`config.mk`:
```
export PLATFORM = ihp-sg13g2
export DESIGN_NAME = usb_uart_tx_flat
export DESIGN_NICKNAME = d
export VERILOG_FILES = /design/src/rtl/usb_uart_tx_pkg.sv /design/src/rtl/usb_uart_tx_if.sv /design/src/rtl/usb_uart_tx_fifo.sv /design/src/rtl/usb_uart_tx.sv /design/src/flat_wrapper.sv
export SDC_FILE = /design/constraint.sdc
export NUM_CORES = 1
export LEC_CHECK = 0
export BUFFER_PORTS_ARGS = -buffer_cell sg13g2_buf_2
export CAP_MARGIN = 0
export CORE_AREA = 20 20 332 335
export DETAILED_ROUTE_END_ITERATION = 8
export DIE_AREA = 0 0 352 355
export PLACE_DENSITY = 0.7
export SYNTH_ARGS = -nofsm -noshare
export SYNTH_HDL_FRONTEND = slang
export SYNTH_SLANG_ARGS = --single-unit
```
`constraint.sdc`:
```
create_clock -name clk -period 1.63 [get_ports clk]
set_input_delay 0.163 -clock clk [delete_from_list [all_inputs] [get_ports clk]]
set_output_delay 0.163 -clock clk [all_outputs]
set_load 0.005 [all_outputs]
```
`src/rtl/usb_uart_tx_pkg.sv`:
```
// Shared types and helpers for the USB-to-UART transmitter.
// Build option: define USB_UART_TX_PARITY_EN to append an even-parity bit to every frame.
package usb_uart_pkg;

`ifdef USB_UART_TX_PARITY_EN
    typedef enum logic [2:0] {
        S_IDLE,
        S_START,
        S_DATA,
        S_PARITY,
        S_STOP
    } tx_state_t;

    localparam int FRAME_BITS = 11;
`else
    typedef enum logic [2:0] {
        S_IDLE,
        S_START,
        S_DATA,
        S_STOP
    } tx_state_t;

    localparam int FRAME_BITS = 10;
`endif

    localparam int DATA_BITS  = 8;
    localparam int BAUD_CNT_W = 16;

    function automatic logic even_parity(input logic [DATA_BITS-1:0] d);
        return ^d;
    endfunction

endpackage

```
`src/rtl/usb_uart_tx_if.sv`:
```
// Byte handshake from the USB OUT endpoint receive side into the transmitter.
interface usb_uart_tx_if;
    logic       in_val;
    logic [7:0] in_dat;
    logic       in_rdy;

    modport master (output in_val, output in_dat, input in_rdy);
    modport slave  (input in_val, input in_dat, output in_rdy);
endinterface

```
`src/rtl/usb_uart_tx_fifo.sv`:
```
// Single-clock byte FIFO with occupancy count; storage is deliberately left unreset.
module usb_uart_fifo #(
    parameter int DEPTH = 64,
    parameter int WIDTH = 8,
    parameter int CW    = $clog2(DEPTH) + 1
) (
    input  logic             clk,
    input  logic             rst,
    input  logic             push_i,
    input  logic [WIDTH-1:0] din_i,
    input  logic             pop_i,
    output logic [WIDTH-1:0] dout_o,
    output logic             full_o,
    output logic             empty_o,
    output logic [CW-1:0]    count_o
);
    localparam int AW = $clog2(DEPTH);

    logic [AW-1:0]    wr_ptr_q, wr_ptr_d;
    logic [AW-1:0]    rd_ptr_q, rd_ptr_d;
    logic [CW-1:0]    count_q, count_d;
    logic [WIDTH-1:0] mem_q [DEPTH];
    logic             do_push;
    logic             do_pop;

    assign full_o  = (count_q == CW'(DEPTH));
    assign empty_o = (count_q == '0);
    assign count_o = count_q;
    assign dout_o  = mem_q[rd_ptr_q];
    assign do_push = push_i && !full_o;
    assign do_pop  = pop_i && !empty_o;

    always_comb begin
        wr_ptr_d = do_push ? wr_ptr_q + 1'b1 : wr_ptr_q;
        rd_ptr_d = do_pop  ? rd_ptr_q + 1'b1 : rd_ptr_q;
        count_d  = count_q;
        case ({do_push, do_pop})
            2'b10:   count_d = count_q + 1'b1;
            2'b01:   count_d = count_q - 1'b1;
            default: count_d = count_q;
        endcase
    end

    always_ff @(posedge clk or posedge rst) begin
        if (rst) begin
            wr_ptr_q <= '0;
            rd_ptr_q <= '0;
            count_q  <= '0;
        end else begin
            wr_ptr_q <= wr_ptr_d;
            rd_ptr_q <= rd_ptr_d;
            count_q  <= count_d;
        end
    end

    always_ff @(posedge clk) begin
        if (do_push) mem_q[wr_ptr_q] <= din_i;
    end
endmodule

```
`src/rtl/usb_uart_tx.sv`:
```
// USB-to-UART transmit path: FIFO-fed 8N1 serialiser with registered line output.
// Build option: USB_UART_TX_PARITY_EN inserts an even-parity bit between data and stop.
module usb_uart_tx
    import usb_uart_pkg::*;
#(
    parameter int BAUD_DIV   = 417,
    parameter int FIFO_DEPTH = 64,
    parameter int LVL_W      = $clog2(FIFO_DEPTH) + 1
) (
    input  logic               clk,
    input  logic               rst,
    usb_uart_tx_if.slave       in_if,
    output logic               tx,
    output logic               busy,
    output logic [LVL_W-1:0]   level
);
    localparam logic [BAUD_CNT_W-1:0] BAUD_RELOAD = BAUD_CNT_W'(BAUD_DIV - 1);

    tx_state_t             state_q, state_d;
    logic [BAUD_CNT_W-1:0] baud_q, baud_d;
    logic [2:0]            bit_q, bit_d;
    logic [7:0]            shift_q, shift_d;
    logic                  tx_q, tx_d;
    logic                  baud_done;
    logic                  push;
    logic                  fifo_pop;
    logic [7:0]            fifo_dout;
    logic                  fifo_full;
    logic                  fifo_empty;
    logic [LVL_W-1:0]      fifo_count;

    assign in_if.in_rdy = !fifo_full;
    assign push         = in_if.in_val && in_if.in_rdy;
    assign baud_done    = (baud_q == '0);
    assign tx           = tx_q;
    assign level        = fifo_count;
    assign busy         = (state_q != S_IDLE) || (fifo_count != '0);

    usb_uart_fifo #(
        .DEPTH (FIFO_DEPTH),
        .WIDTH (8),
        .CW    (LVL_W)
    ) u_fifo (
        .clk     (clk),
        .rst     (rst),
        .push_i  (push),
        .din_i   (in_if.in_dat),
        .pop_i   (fifo_pop),
        .dout_o  (fifo_dout),
        .full_o  (fifo_full),
        .empty_o (fifo_empty),
        .count_o (fifo_count)
    );

    // The shift register rotates, so after eight bits it holds the original byte again.
    always_comb begin
        state_d  = state_q;
        baud_d   = baud_q;
        bit_d    = bit_q;
        shift_d  = shift_q;
        fifo_pop = 1'b0;
        if (state_q != S_IDLE) begin
            baud_d = baud_done ? BAUD_RELOAD : baud_q - 16'd1;
        end
        case (state_q)
            S_IDLE: begin
                if (!fifo_empty) begin
                    fifo_pop = 1'b1;
                    shift_d  = fifo_dout;
                    baud_d   = BAUD_RELOAD;
                    state_d  = S_START;
                end
            end
            S_START: begin
                if (baud_done) begin
                    bit_d   = '0;
                    state_d = S_DATA;
                end
            end
            S_DATA: begin
                if (baud_done) begin
                    shift_d = {shift_q[0], shift_q[7:1]};
                    bit_d   = bit_q + 3'd1;
                    if (bit_q == 3'(DATA_BITS - 1)) begin
`ifdef USB_UART_TX_PARITY_EN
                        state_d = S_PARITY;
`else
                        state_d = S_STOP;
`endif
                    end
                end
            end
`ifdef USB_UART_TX_PARITY_EN
            S_PARITY: begin
                if (baud_done) state_d = S_STOP;
            end
`endif
            S_STOP: begin
                if (baud_done) begin
                    // Chain straight into the next start bit so queued frames have no gap.
                    if (!fifo_empty) begin
                        fifo_pop = 1'b1;
                        shift_d  = fifo_dout;
                        state_d  = S_START;
                    end else begin
                        state_d  = S_IDLE;
                    end
                end
            end
            default: state_d = S_IDLE;
        endcase
    end

    always_comb begin
        tx_d = 1'b1;
        case (state_q)
            S_START:  tx_d = 1'b0;
            S_DATA:   tx_d = shift_q[0];
`ifdef USB_UART_TX_PARITY_EN
            S_PARITY: tx_d = even_parity(shift_q);
`endif
            default:  tx_d = 1'b1;
        endcase
    end

    always_ff @(posedge clk or posedge rst) begin
        if (rst) begin
            state_q <= S_IDLE;
            baud_q  <= '0;
            bit_q   <= '0;
            tx_q    <= 1'b1;
        end else begin
            state_q <= state_d;
            baud_q  <= baud_d;
            bit_q   <= bit_d;
            tx_q    <= tx_d;
        end
    end

    always_ff @(posedge clk) begin
        shift_q <= shift_d;
    end
endmodule

```
`src/flat_wrapper.sv`:
```
// flat-port wrapper written by rule: the top's interface ports become plain ports
module usb_uart_tx_flat import usb_uart_pkg::*;
#(
    parameter int BAUD_DIV   = 417,
    parameter int FIFO_DEPTH = 64,
    parameter int LVL_W      = $clog2(FIFO_DEPTH) + 1
)
  (clk, rst, tx, busy, level, in_if_in_val, in_if_in_dat, in_if_in_rdy);
  usb_uart_tx_if in_if_i ();
  input  logic clk;
  input  logic rst;
  output logic tx;
  output logic busy;
  output logic [LVL_W-1:0] level;
  input wire logic [$bits(in_if_i.in_val)-1:0] in_if_in_val;
  input wire logic [$bits(in_if_i.in_dat)-1:0] in_if_in_dat;
  output wire logic [$bits(in_if_i.in_rdy)-1:0] in_if_in_rdy;
  assign in_if_i.in_val = in_if_in_val;
  assign in_if_i.in_dat = in_if_in_dat;
  assign in_if_in_rdy = in_if_i.in_rdy;
  usb_uart_tx #(.BAUD_DIV(BAUD_DIV), .FIFO_DEPTH(FIFO_DEPTH), .LVL_W(LVL_W)) u_core (.clk(clk), .rst(rst), .in_if(in_if_i), .tx(tx), .busy(busy), .level(level));
endmodule
```
== Word-level counts from Yosys, hierarchy flattened ==
Memories as Yosys holds them, arrays and structs flattened.
Index checks and enable logic that the tools add are counted.
Widths: inputs -> output; s select.
Cells by class
  add/subtract/negate cells: 6
  equal/unequal tests: 12
  muxes and demuxes: 25
  reduce and logical (&&, ||, !) cells: 17
Operator list (count)
  $mux 16: 4
  $mux 8: 3
  $pmux 8 s3: 1
  $mux 3: 7
  $logic_not 16->1: 1
  $sub 16x1->16 const B: 1
  $pmux 7 s2: 1
  $add 6x1->6 const B: 2
  $pmux 3 s4: 1
  $ne 2x1->1 const B: 4
  $add 7x1->7 const B: 1
  $eq 7x7->1 const B: 1
  $logic_not 7->1: 1
  $reduce_bool 7->1: 1
  $sub 7x1->7 const B: 1
  $eq 3x2->1 const B: 2
  $pmux 3 s2: 1
  $reduce_and 3->1: 2
  $reduce_bool 3->1: 2
  $mux 1: 5
  $reduce_and 5->1: 1
  $pmux 1 s2: 2
  $reduce_bool 2->1: 2
  $add 3x1->3 const B: 1
  9 further kinds: 12
Storage, ports and cells
  bits in registers: 50
  memory bits (writable): 512
  bits of input ports: 11
  output and inout bits: 10
  logic and storage cells: 69
  memories kept: 1
Memory list
  u_core.u_fifo.mem_q: words 64, width 8, read ports 1, clocked after memory_dff 0, write ports 1, line usb_uart_tx_fifo.sv:22  | logic [WIDTH-1:0] mem_q [DEPTH];

== Logic depth before layout (Yosys ltp) ==
Gate-level depths: netlist of run 1.
  depth in word-level cells: 7
  gate-level depth with buffers: 12
  depth with buffers taken out: 7

== Hierarchy ==
Synthesis of run 1 repeated with hierarchy kept, for this count alone.
Unflattened totals
  cell total of the unflattened synthesis: 1919
  area total of the unflattened synthesis: 49724.5 um^2
Modules (own cells, without submodules)
  usb_uart_fifo: instances 1, cells each 1744, area an instance 46774.2 um^2, sequential area each 26013.1 um^2
  usb_uart_tx: instances 1, cells each 175, area an instance 2950.2 um^2, sequential area each 1469.7 um^2

== Least setup slack after synthesis of run 1 ==
OpenSTA, ideal clock, no wires.
  kind: register to register
  start: register u_core.baud_q[8]
  end: register u_core.u_fifo.rd_ptr_q[4]
  library setup time: 0.123 ns
  data arrival time: 1.427 ns
  data required time: 1.507 ns
  path slack: 0.080 ns
  stages on the path, launching flop included: 11
  buffers on the path: 4
  clock period less this slack: 1.550 ns
  cells stage by stage: dfrbpq_1 > buf_8 > or4_1 > buf_4 > or4_1 > buf_2 > nor4_2 > nand2b_1 > buf_8 > nand4_1 > xnor2_1
On the way
  longest elaborated chain between the ends: 4
Ends and longest elaborated chain
  start: declaration: line usb_uart_tx.sv:20  | logic [BAUD_CNT_W-1:0] baud_q, baud_d;
  start signal: assignment: line usb_uart_tx.sv:134  | baud_q <= baud_d;
  $logic_not 16->1: line usb_uart_tx.sv:34  | assign baud_done = (baud_q == '0);
  $mux 1: line usb_uart_tx.sv:99  | if (baud_done) begin
  $pmux 1 s2: line usb_uart_tx.sv:65  | case (state_q)
  $logic_and 1x1->1: line usb_uart_tx_fifo.sv:31  | assign do_pop = pop_i && !empty_o;
  end signal: assignment: line usb_uart_tx_fifo.sv:51  | rd_ptr_q <= rd_ptr_d;
  end: declaration: line usb_uart_tx_fifo.sv:20  | logic [AW-1:0] rd_ptr_q, rd_ptr_d;
Every way passes these cells.
A chain may end at the register's enable or synchronous reset.

== Final worst setup path of run 1 ==
  start: register u_core.u_fifo.count_q[1] (netlist: u_core.u_fifo.count_o[1])
  end: memory u_core.u_fifo.mem_q[49][3]
On the way
  longest elaborated chain between the ends: 6
Ends and longest elaborated chain
  start: declaration: line usb_uart_tx_fifo.sv:21  | logic [CW-1:0] count_q, count_d;
  start signal: assignment: line usb_uart_tx_fifo.sv:52  | count_q <= count_d;
  $eq 7x7->1 *: line usb_uart_tx_fifo.sv:26  | assign full_o = (count_q == CW'(DEPTH));
  $logic_not 1->1 *: line usb_uart_tx_fifo.sv:30, usb_uart_tx.sv:32
  $logic_and 1x1->1: line usb_uart_tx.sv:33  | assign push = in_if.in_val && in_if.in_rdy;
  $logic_and 1x1->1 *: line usb_uart_tx_fifo.sv:30  | assign do_push = push_i && !full_o;
  $mux 1 *: line usb_uart_tx_fifo.sv:57  | if (do_push) mem_q[wr_ptr_q] <= din_i;
  $mux 1 (implied by the code) *: line usb_uart_tx_fifo.sv:57
  end: declaration: line usb_uart_tx_fifo.sv:22
Every way passes the cells marked *; elsewhere a longest branch is shown, timed or not.

==> impl_metrics.py, run 1 <==
metrics = {
    "status": {
        "status": "complete, but fails checks",
        "violations": "max-fanout violations, negative setup slack",
    },
    "critical_path": {
        "crit_path_start_kind": "register",
        "arrival_ps": 1850,
        "crit_type": "register to register",
        "crit_slowest_cell": "nor2_1",
        "slowest_delay_ps": 450,
        "cp-end-kind": "register",
        "reg2reg_depth": 7,
        "worstPathCellList": "or4_1, or4_1, and2_1, nand2_1, buf_4, nor2_1, mux2_1",
        "cp_data_required_time_ps": 1850,
        "cp_common_cell": "or4_1",
        "cp_max_fo": 8,
    },
    "cts": {
        "clk_latency_ps": 340,
        "htreeDepth": 4,
        "clock-sinks": 561,
        "numCtsBuffers": 88,
        "cts_tree": "done",
        "clk_pin_slew_worst_paths_ps": 20,
        "cts_max_path_buffers": 3,
        "clock-root-buffer": "buf_16",
    },
    "route": {
        "final_antenna_net_count": 0,
        "vias": 16000,
        "firstDrtPassIters": 4,
        "drc": 0,
        "wire_per_inst_um": 33.5,
        "wl_metal4_um": 1900,
        "avgViaCountPerCell": 6.11,
        "metal3_length_um": 41100,
        "drtIter0Drc": 690,
        "routed_wl_um": 87700,
        "wl_metal2_um": 44700,
    },
    "timing": {
        "fmax_ghz": 0.613,
        "finalCriticalPeriod_ps": 1630,
        "relSlewSlack_pct": 77.9,
        "fin_crit_sh_pct": 100,
        "finalSetupViolCount": 2,
        "setup_ws_ps": -1.46,
        "rsz0062_at_grt": "true",
        "drv_fanout": 1,
        "worst_slew_pin_slew_ps": 553,
        "hold_viol": 0,
        "skew_ps": 17.7,
        "slew_violations": 0,
    },
    "cells_and_area": {
        "n_antenna_cell": 0,
        "drive_gt1_share_pct": 11.6,
        "stdcell_area_sq_um": 57900,
        "final_common_cell": "mux2_1",
        "post-route-util_pct": 60.0,
        "final_cell_mix": "593 x mux2_1, 559 x dfrbpq_1, 520 x tiehi, 155 x buf_1, 102 x buf_16",
        "finalNonFillerCells": 2618,
        "syn2layout_area_growth_pct": 20.5,
        "fin_nets": 2620,
    },
    "global_route": {
        "grt_usage_pct": 9.09,
        "antenna_found_initial": 0,
        "grt_max_degree": 17,
        "grt_overflow": 0,
        "grt_pass1_vias": 17600,
        "gr-usage-metal3_pct": 15.8,
        "metal4_usage_pct": 0.307,
        "grt.busiest_layer": "Metal2",
        "grtUsagemetal2_pct": 20.7,
        "grt_first_pass_wirelength_um": 132000,
    },
    "worst_hold_path": {
        "hp-class": "input pin to register",
        "min_path_cells": 3,
    },
    "synthesis": {
        "synth_top_cell_by_area": "dfrbpq_1",
        "ys_seq_elements": 561,
        "syn_inst": 1922,
        "synth_warnings": 1,
        "synth_cell_types": 33,
        "yosys.area.top_type_share_pct": 57.2,
        "synth_area_sq_um": 48100,
        "post_synth.cell_area_avg_sq_um": 25.0,
        "synth_area_leaders": "dfrbpq_1 57%, mux2_1 22%, mux4_1 7.6%",
        "yosysSeqAreaShare_pct": 57.2,
    },
    "die": {
        "die_h_um": 355,
        "start_util_pct": 49.8,
        "taps": 0,
        "core_sq_um": 96600,
        "ios": 21,
        "rows": 82,
        "die_x_um": 352,
        "dieArea_sq_um": 125000,
    },
    "power": {
        "p_per_area_nw_per_um2": 876,
        "peakVddDrop_uv": 16000,
        "cellLeakagePower_nw": 2860,
    },
    "place": {
        "port_buffers": 20,
        "hpwl_um": 64300,
        "gp_congestion": 0.479,
        "place_inst": 2507,
        "place_area_sq_um": 52900,
    },
    "job": {
        "cap_violations": 0,
    },
}
## Yosys cell counts, drive strengths merged
master	number
a21o	9
a21oi	10
a221oi	24
a22oi	39
and2	9
and3	1
and4	1
buf	235
dfrbpq	561
inv	12
mux2	593
mux4	96
nand2	77
nand2b	9
nand3	24
nand3b	2
nand4	27
nor2	84
nor2b	8
nor3	9
nor4	6
o21ai	40
or2	17
or3	1
or4	5
tiehi	1
xnor2	19
xor2	3
## kinds of logic (layout without fill, tap and decap cells)
kind of cell    count (synthesis)  count (layout)  synth area share, %
buf+inv                       247             424                 4.37
compound gates                122             122                 2.79
mux                           689             689                 30.0
xor+xnor                       22              22                0.664
simple gates                  280             280                 4.98
flops                         561             561                 57.2
other cells                     1             520               0.0151
## worst max-delay path, delay by kind of cell, from the launching register on
kind	cells	cell delay, ps
buf+inv	1	160
simple gates	5	920
mux	1	260
flops	1	180
## metal layers
layer,share of wire (%),up-vias
Metal5,0.0034,-
Metal4,2.2,2
Metal3,47,240
Metal2,51,7420
Metal1,-,8325
## sequential cells by signal, indices dropped and copies added (netlist names)
signal / count
u_core.u_fifo.mem_q: 512
u_core.baud_q: 16
u_core.shift_q: 8
u_core.u_fifo.count_o: 7
u_core.u_fifo.rd_ptr_q: 6
u_core.u_fifo.wr_ptr_q: 6
u_core.bit_q: 3
u_core.state_q: 2
u_core.tx: 1
## area by class of cell
class	instances	area (sq um)
Fill cell	4513	38700
Sequential cell	561	27500
Multi-Input combinational cell	1113	18600
Clock buffer	98	4450
Tie cell	520	3770
Timing Repair Buffer	313	3500
Inverter	12	67.1
Clock inverter	1	5.44
## metrics by stage
stage	hold WS [ps]	setup TNS (ps)	total power, mW	worst slack (ps)
after floorplan	264	0	34.2	79.7
after global placement	274	-459	37.2	-45.0
after detailed placement	277	-1500	37.5	-211
after CTS	19.8	0	50.5	6.36
after global routing	2.64	-2350	52.4	-116
final	84.7	-1.84	50.7	-1.46
## power breakdown
| part | total (mW) | switching [mW] | internal (mW) |
|---|---|---|---|
| clock network | 13.0 | 4.23 | 8.72 |
| registers | 26.4 | 1.65 | 24.7 |
| logic | 11.4 | 4.49 | 6.95 |
## path summary, 6_finish.rpt
| check | startpoint | endpoint | slack, ps |
|---|---|---|---|
| hold reg to reg | u_core.baud_q[15]$_DFF_PP0_ | u_core.baud_q[15]$_DFF_PP0_ | 280 |
| max in group asynchronous | rst | u_core.baud_q[5]$_DFF_PP0_ | 1030 |
| hold / removal | in_if_in_val | u_core.u_fifo.wr_ptr_q[0]$_DFFE_PP0P_ | 80 |
| min in group asynchronous | rst | u_core.tx$_DFF_PP1_ | 240 |
| setup / recovery | u_core.u_fifo.count_o[1]$_DFFE_PP0P_ | u_core.u_fifo.mem_q[49][3]$_DFFE_PP_ | -1 |
| setup reg to reg | u_core.u_fifo.count_o[1]$_DFFE_PP0P_ | u_core.u_fifo.mem_q[49][3]$_DFFE_PP_ | -1 |
## what timing repair did
item / CTS / global route
endpoints found under the setup margin: 138 / 210
pin swaps: 2 / 22
setup buffers: 3 / 10
resized for setup: 24 / 59
gates cloned: 0 / 0
hold endpoints to repair: 0 / 1
hold buffers: 0 / 1
No activity file was read; power rests on OpenSTA's default activity.
==> run 2: changes to the inputs <==
--- a/config.mk
+++ b/config.mk
@@ -7,9 +7,9 @@
 export LEC_CHECK = 0
 export BUFFER_PORTS_ARGS = -buffer_cell sg13g2_buf_2
 export CAP_MARGIN = 0
-export CORE_AREA = 20 20 332 335
+export CORE_AREA = 18 18 330 333
 export DETAILED_ROUTE_END_ITERATION = 8
-export DIE_AREA = 0 0 352 355
+export DIE_AREA = 0 0 348 351
 export PLACE_DENSITY = 0.7
 export SYNTH_ARGS = -nofsm -noshare
 export SYNTH_HDL_FRONTEND = slang
==> run 2 against run 1 <==
- the flow still finishes with violations (max-fanout violations, negative setup slack)
- register-to-register slack about the same
- flip-flop and latch count did not move
- hold slack improved by 9.0 ps
- final area shrank 0.64%
- count of clock-buffer cells in the layout stayed put
- largest power group unchanged
==> impl_metrics.py, run 2 (synthesized netlist as in run 1, its figures left out) <==
metrics = {
    "power": {
        "p_sw_mw": 10.3,
        "switching_share_pct": 20.4,
        "seqPwrFrac_pct": 52.2,
        "comb_power_share_pct": 22.1,
        "cellLeakagePower_nw": 2940,
        "p_clk_share_pct": 25.7,
        "finalPower_mw": 50.4,
        "p_per_area_nw_per_um2": 876,
        "power.internal_mw": 40.1,
        "peakVddDrop_uv": 12800,
    },
    "timing": {
        "drv_fanout": 1,
        "finalCriticalPeriod_ps": 1640,
        "holdWs_ps": 93.6,
        "finalSetupViolCount": 8,
        "setup_ws_ps": -11.4,
        "relSlewSlack_pct": 78.1,
        "fmax_ghz": 0.609,
        "slew_violations": 0,
        "hold_viol": 0,
        "worst_slew_pin_slew_ps": 548,
        "fin_crit_sh_pct": 101,
        "rsz0062_at_grt": "true",
        "skew_ps": 5.14,
    },
    "die": {
        "core_sq_um": 97700,
        "die_x_um": 348,
        "taps": 0,
        "die_h_um": 351,
        "rows": 83,
        "dieArea_sq_um": 122000,
        "start_util_pct": 49.2,
        "ios": 21,
    },
    "cts": {
        "cts_max_path_buffers": 3,
        "htreeDepth": 4,
        "clock-root-buffer": "buf_16",
        "cts_tree": "done",
        "clock-sinks": 561,
        "clk_latency_ps": 340,
        "numCtsBuffers": 88,
        "clk_pin_slew_worst_paths_ps": 20,
    },
    "global_route": {
        "grt_first_pass_wirelength_um": 132000,
        "grt_usage_pct": 9.31,
        "antenna_found_initial": 0,
        "grt_max_degree": 17,
        "grt_pass1_vias": 17700,
        "grt_overflow": 0,
    },
    "critical_path": {
        "cp_data_required_time_ps": 1840,
        "crit_start": "u_core.u_fifo.wr_ptr_q[5]$_DFFE_PP0P_",
        "arrival_ps": 1860,
        "timing.rr.start": "u_core.u_fifo.wr_ptr_q[5]$_DFFE_PP0P_",
        "cp-end-kind": "register",
        "cp_max_fo": 8,
        "crit_type": "register to register",
        "critPathBufInv": 0,
        "crit_slowest_cell": "nor2_1",
        "crit_path_start_kind": "register",
        "cpLargestDelayFamily": "simple AND/OR/NAND/NOR gates",
        "slowest_delay_ps": 540,
        "worstPathCellList": "nor2b_1, nand2_1, nor2_1, mux2_1",
    },
    "cells_and_area": {
        "fillers": 4592,
        "drive_gt1_share_pct": 11.2,
        "largest_reg_flops": 512,
        "regMostFlops": "u_core.u_fifo.mem_q",
        "syn2layout_area_growth_pct": 19.7,
        "reg.largest.list": "u_core.u_fifo.mem_q x512, u_core.baud_q x16, u_core.shift_q x8",
        "fin_nets": 2615,
        "final_common_cell": "mux2_1",
        "n_antenna_cell": 0,
        "final_cell_mix": "592 x mux2_1, 558 x dfrbpq_1, 520 x tiehi, 169 x buf_1, 99 x buf_16",
    },
    "status": {
        "violations": "max-fanout violations, negative setup slack",
        "status": "complete, but fails checks",
    },
    "place": {
        "gp_congestion": 0.481,
        "pre_cts_ws_ps": -125,
        "port_buffers": 20,
        "hpwl_um": 64300,
    },
    "route": {
        "routed_wl_um": 87000,
        "drtIter0Drc": 668,
        "wire_per_inst_um": 33.3,
        "vias": 16200,
        "wl_metal2_um": 44700,
        "drc": 0,
        "wl_metal4_um": 1530,
        "final_antenna_net_count": 0,
        "metal3_length_um": 40700,
        "avgViaCountPerCell": 6.18,
        "firstDrtPassIters": 5,
    },
    "worst_hold_path": {
        "hold_start": "in_if_in_dat[3]",
        "hp-class": "input pin to register",
    },
    "job": {
        "cap_violations": 0,
    },
}
[run 2: changes by cell type in the layout (fill, tap and decap cells not counted), sizes merged]
cell	change
buf	-5
[run 2: layout make-up]
class                   instances  area (sq um)  share of cell area (%)
flip-flops and latches        561         27500                    47.8
multi-input cells            1113         18600                    32.4
clock buffers                  98          4450                    7.73
tie cells                     520          3770                    6.56
repair buffers                308          3110                    5.40
inverters                      12          70.8                   0.123
clock inverters                 1          5.44                 0.00946
[run 2: worst paths after layout]
check | to | slack (ps) | depth (start not counted)
min in group asynchronous | u_core.u_fifo.count_o[0]$_DFFE_PP0P_ | 430 | 3
worst max-delay path | u_core.u_fifo.mem_q[49][7]$_DFFE_PP_ | -10 | 4
worst min-delay path | u_core.u_fifo.mem_q[30][3]$_DFFE_PP_ | 90 | 2
worst min register to register | u_core.baud_q[15]$_DFF_PP0_ | 290 | 1
max in group asynchronous | u_core.u_fifo.rd_ptr_q[3]$_DFFE_PP0P_ | 600 | 5
worst max register to register | u_core.u_fifo.mem_q[49][7]$_DFFE_PP_ | -10 | 4
[run 2: stage by stage]
step	instances	cell area, sq um	util (%)	setup TNS (ps)
2_1_floorplan	2441	51800	-	0
3_3_place_gp	2502	52700	53.9	-2540
3_5_place_dp	2502	52700	53.9	-3300
4_1_cts	2601	57300	58.6	-12.7
5_1_grt	2613	57500	58.9	-1080
6_report	2613	57500	58.9	-32.1
[run 2: per-layer routing]
layer	GRT usage, %	up-vias	share of wire, %
Metal4	0.115	4	1.8
Metal1	-	8326	-
Metal3	15.8	205	47
Metal5	0.0306	-	0.097
Metal2	22.0	7616	51
[run 2: power by group through the flow]
| stage | sequential, mW | combinational [mW] | clock [mW] |
|---|---|---|---|
| final | 26.3 | 11.1 | 13.0 |
| after global routing | 26.6 | 11.9 | 13.5 |
| after CTS | 26.3 | 11.0 | 13.0 |
| after detailed placement | 26.4 | 10.8 | 0 |
| after global placement | 26.3 | 10.7 | 0 |
| after floorplan | 25.7 | 8.44 | 0 |
[run 2: repair_timing]
item	in CTS	in global routing
resized for setup	41	33
hold buffers	1	0
setup buffers	0	12
setup endpoints to repair	160	154
pin swaps	2	10
endpoints found under the hold margin	1	0
==> run 3: changes to the inputs <==
--- a/config.mk
+++ b/config.mk
@@ -7,10 +7,13 @@
 export LEC_CHECK = 0
 export BUFFER_PORTS_ARGS = -buffer_cell sg13g2_buf_2
 export CAP_MARGIN = 0
-export CORE_AREA = 18 18 330 333
+export CELL_PAD_IN_SITES_DETAIL_PLACEMENT = 1
+export CELL_PAD_IN_SITES_GLOBAL_PLACEMENT = 2
+export CORE_AREA = 18 18 354 357
 export DETAILED_ROUTE_END_ITERATION = 8
-export DIE_AREA = 0 0 348 351
-export PLACE_DENSITY = 0.7
+export DIE_AREA = 0 0 372 375
+export HOLD_SLACK_MARGIN = 0.08
+export PLACE_DENSITY_LB_ADDON = 0.1
 export SYNTH_ARGS = -nofsm -noshare
 export SYNTH_HDL_FRONTEND = slang
 export SYNTH_SLANG_ARGS = --single-unit
==> run 3 against run 2 <==
- the flow finishes with violations (max-fanout violations)
- total power increased by 0.90%
- final area grew 1.9%
- critical path depth grew 5
- non-clock buffer count is 53 higher
- sequential share of layout area decreased by 0.89 points
- utilization down 6.9 points
- die area rose by 14%
- combinational power is 4% higher
- via count rose by 0.35%
- count of clock-buffer cells in the layout did not move
- global-route usage is 0.12 points lower
- routed wire length up 13%
- critical endpoint is now u_core.shift_q[7]$_DFFE_PP_
- largest power group unchanged
==> impl_metrics.py, run 3 (synthesized netlist as in run 1, its figures left out) <==
metrics = {
    "status": {
        "status": "complete, but fails checks",
        "violations": "max-fanout violations",
    },
    "timing": {
        "finalCriticalPeriod_ps": 1580,
        "slew_violations": 0,
        "relSlewSlack_pct": 81.2,
        "hold_viol": 0,
        "worst_slew_pin_slew_ps": 471,
        "finalSetupViolCount": 0,
        "holdWs_ps": 149,
        "setup_ws_ps": 46.8,
        "drv_fanout": 1,
        "skew_ps": 12.9,
        "fin_setup_tns_ps": 0,
        "fin_crit_sh_pct": 97.1,
        "rsz0062_at_grt": "true",
        "fmax_ghz": 0.632,
    },
    "cts": {
        "numCtsBuffers": 88,
        "cts_tree": "done",
        "clk_latency_ps": 340,
        "cts_max_path_buffers": 3,
        "clock-sinks": 561,
        "htreeDepth": 4,
        "clock-root-buffer": "buf_16",
        "clk_pin_slew_worst_paths_ps": 30,
    },
    "critical_path": {
        "crit_path_start_kind": "register",
        "crit_type": "register to register",
        "arrival_ps": 1790,
        "cp-end-kind": "register",
        "cp_max_fo": 5,
        "cp_data_required_time_ps": 1840,
    },
    "route": {
        "avgViaCountPerCell": 6.08,
        "routed_wl_um": 98600,
        "wire_per_inst_um": 37.0,
        "drtIter0Drc": 622,
        "firstDrtPassIters": 4,
        "wl_metal4_um": 636,
        "metal3_length_um": 43900,
        "wl_metal2_um": 54100,
        "vias": 16200,
        "drc": 0,
        "final_antenna_net_count": 0,
    },
    "worst_hold_path": {
        "hp-class": "input pin to register",
    },
    "place": {
        "pre_cts_ws_ps": -187,
        "port_buffers": 20,
        "gp_congestion": 0.439,
        "hpwl_um": 72800,
    },
    "global_route": {
        "grt_max_degree": 17,
        "grt_first_pass_wirelength_um": 146000,
        "grt_usage_pct": 9.19,
        "grt_overflow": 0,
        "antenna_found_initial": 0,
        "grt_pass1_vias": 18100,
    },
    "cells_and_area": {
        "n_antenna_cell": 0,
        "post-route-util_pct": 51.9,
        "final_common_cell": "mux2_1",
        "drive_gt1_share_pct": 11.6,
        "largest_reg_flops": 512,
        "reg.largest.list": "u_core.u_fifo.mem_q x512, u_core.baud_q x16, u_core.shift_q x8",
        "final_cell_mix": "593 x mux2_1, 558 x dfrbpq_1, 520 x tiehi, 173 x buf_1, 99 x buf_16",
        "syn2layout_area_growth_pct": 22.0,
        "regMostFlops": "u_core.u_fifo.mem_q",
        "fin_nets": 2668,
    },
    "power": {
        "finalPower_mw": 50.8,
        "p_per_area_nw_per_um2": 867,
        "cellLeakagePower_nw": 3610,
        "peakVddDrop_uv": 17000,
    },
    "die": {
        "taps": 0,
        "ios": 21,
        "die_h_um": 375,
        "rows": 89,
        "start_util_pct": 42.6,
        "dieArea_sq_um": 140000,
        "die_x_um": 372,
        "core_sq_um": 113000,
    },
    "job": {
        "cap_violations": 0,
    },
}
[run 3: path summary, 6_finish.rpt]
path | startpoint | to | slack, ps | depth (start not counted)
min in group asynchronous | rst | u_core.u_fifo.rd_ptr_q[2]$_DFFE_PP0P_ | 220 | 2
max in group asynchronous | rst | u_core.u_fifo.rd_ptr_q[0]$_DFFE_PP0P_ | 1010 | 3
setup reg to reg | u_core.u_fifo.rd_ptr_q[2]$_DFFE_PP0P_ | u_core.shift_q[7]$_DFFE_PP_ | 50 | 9
setup / recovery | u_core.u_fifo.rd_ptr_q[2]$_DFFE_PP0P_ | u_core.shift_q[7]$_DFFE_PP_ | 50 | 9
hold / removal | in_if_in_dat[6] | u_core.u_fifo.mem_q[17][6]$_DFFE_PP_ | 150 | 2
hold reg to reg | u_core.baud_q[15]$_DFF_PP0_ | u_core.baud_q[15]$_DFF_PP0_ | 290 | 1
[run 3: report_power, final]
part	switching (mW)	internal (mW)
combinational	4.57	6.89
clock	4.35	8.72
sequential	1.59	24.7
[run 3: stage by stage]
step	cell area, sq um	cells
2_1_floorplan	51800	2441
3_3_place_gp	53700	2551
3_5_place_dp	53700	2551
4_1_cts	58200	2657
5_1_grt	58600	2666
6_report	58600	2666
[run 3: what timing repair did]
item                                   in CTS  in global routing
endpoints found under the hold margin       1                  1
hold buffers                                1                  1
resized for setup                          17                 51
pin swaps                                   7                 17
setup buffers                               6                  8
setup endpoints to repair                 107                135
cloned                                      0                  0
[run 3: layer usage]
layer / GRT usage (%) / vias up / part of all wire (%)
Metal5: 0 / - / 0
Metal3: 15.1 / 134 / 45
Metal1: - / 8453 / -
Metal2: 22.3 / 7620 / 55
Metal4: 0 / 0 / 0.64
[run 3: cell type report]
class / instances / area [sq um]
clock buffers: 98 / 4450
flip-flops and latches: 561 / 27500
inverters: 12 / 72.6
repair buffers: 361 / 4310
clock inverters: 1 / 5.44
multi-input cells: 1113 / 18500
fillers: 6606 / 54200
tie cells: 520 / 3770
[run 3: critical path, stage by stage (launching register included)]
cell      delay (ps)
dfrbpq_2         200
buf_8             90
buf_8             80
buf_8             90
mux4_1           300
mux2_1           160
nand2_1           50
nand4_1          280
nand4_1          100
a221oi_1         100
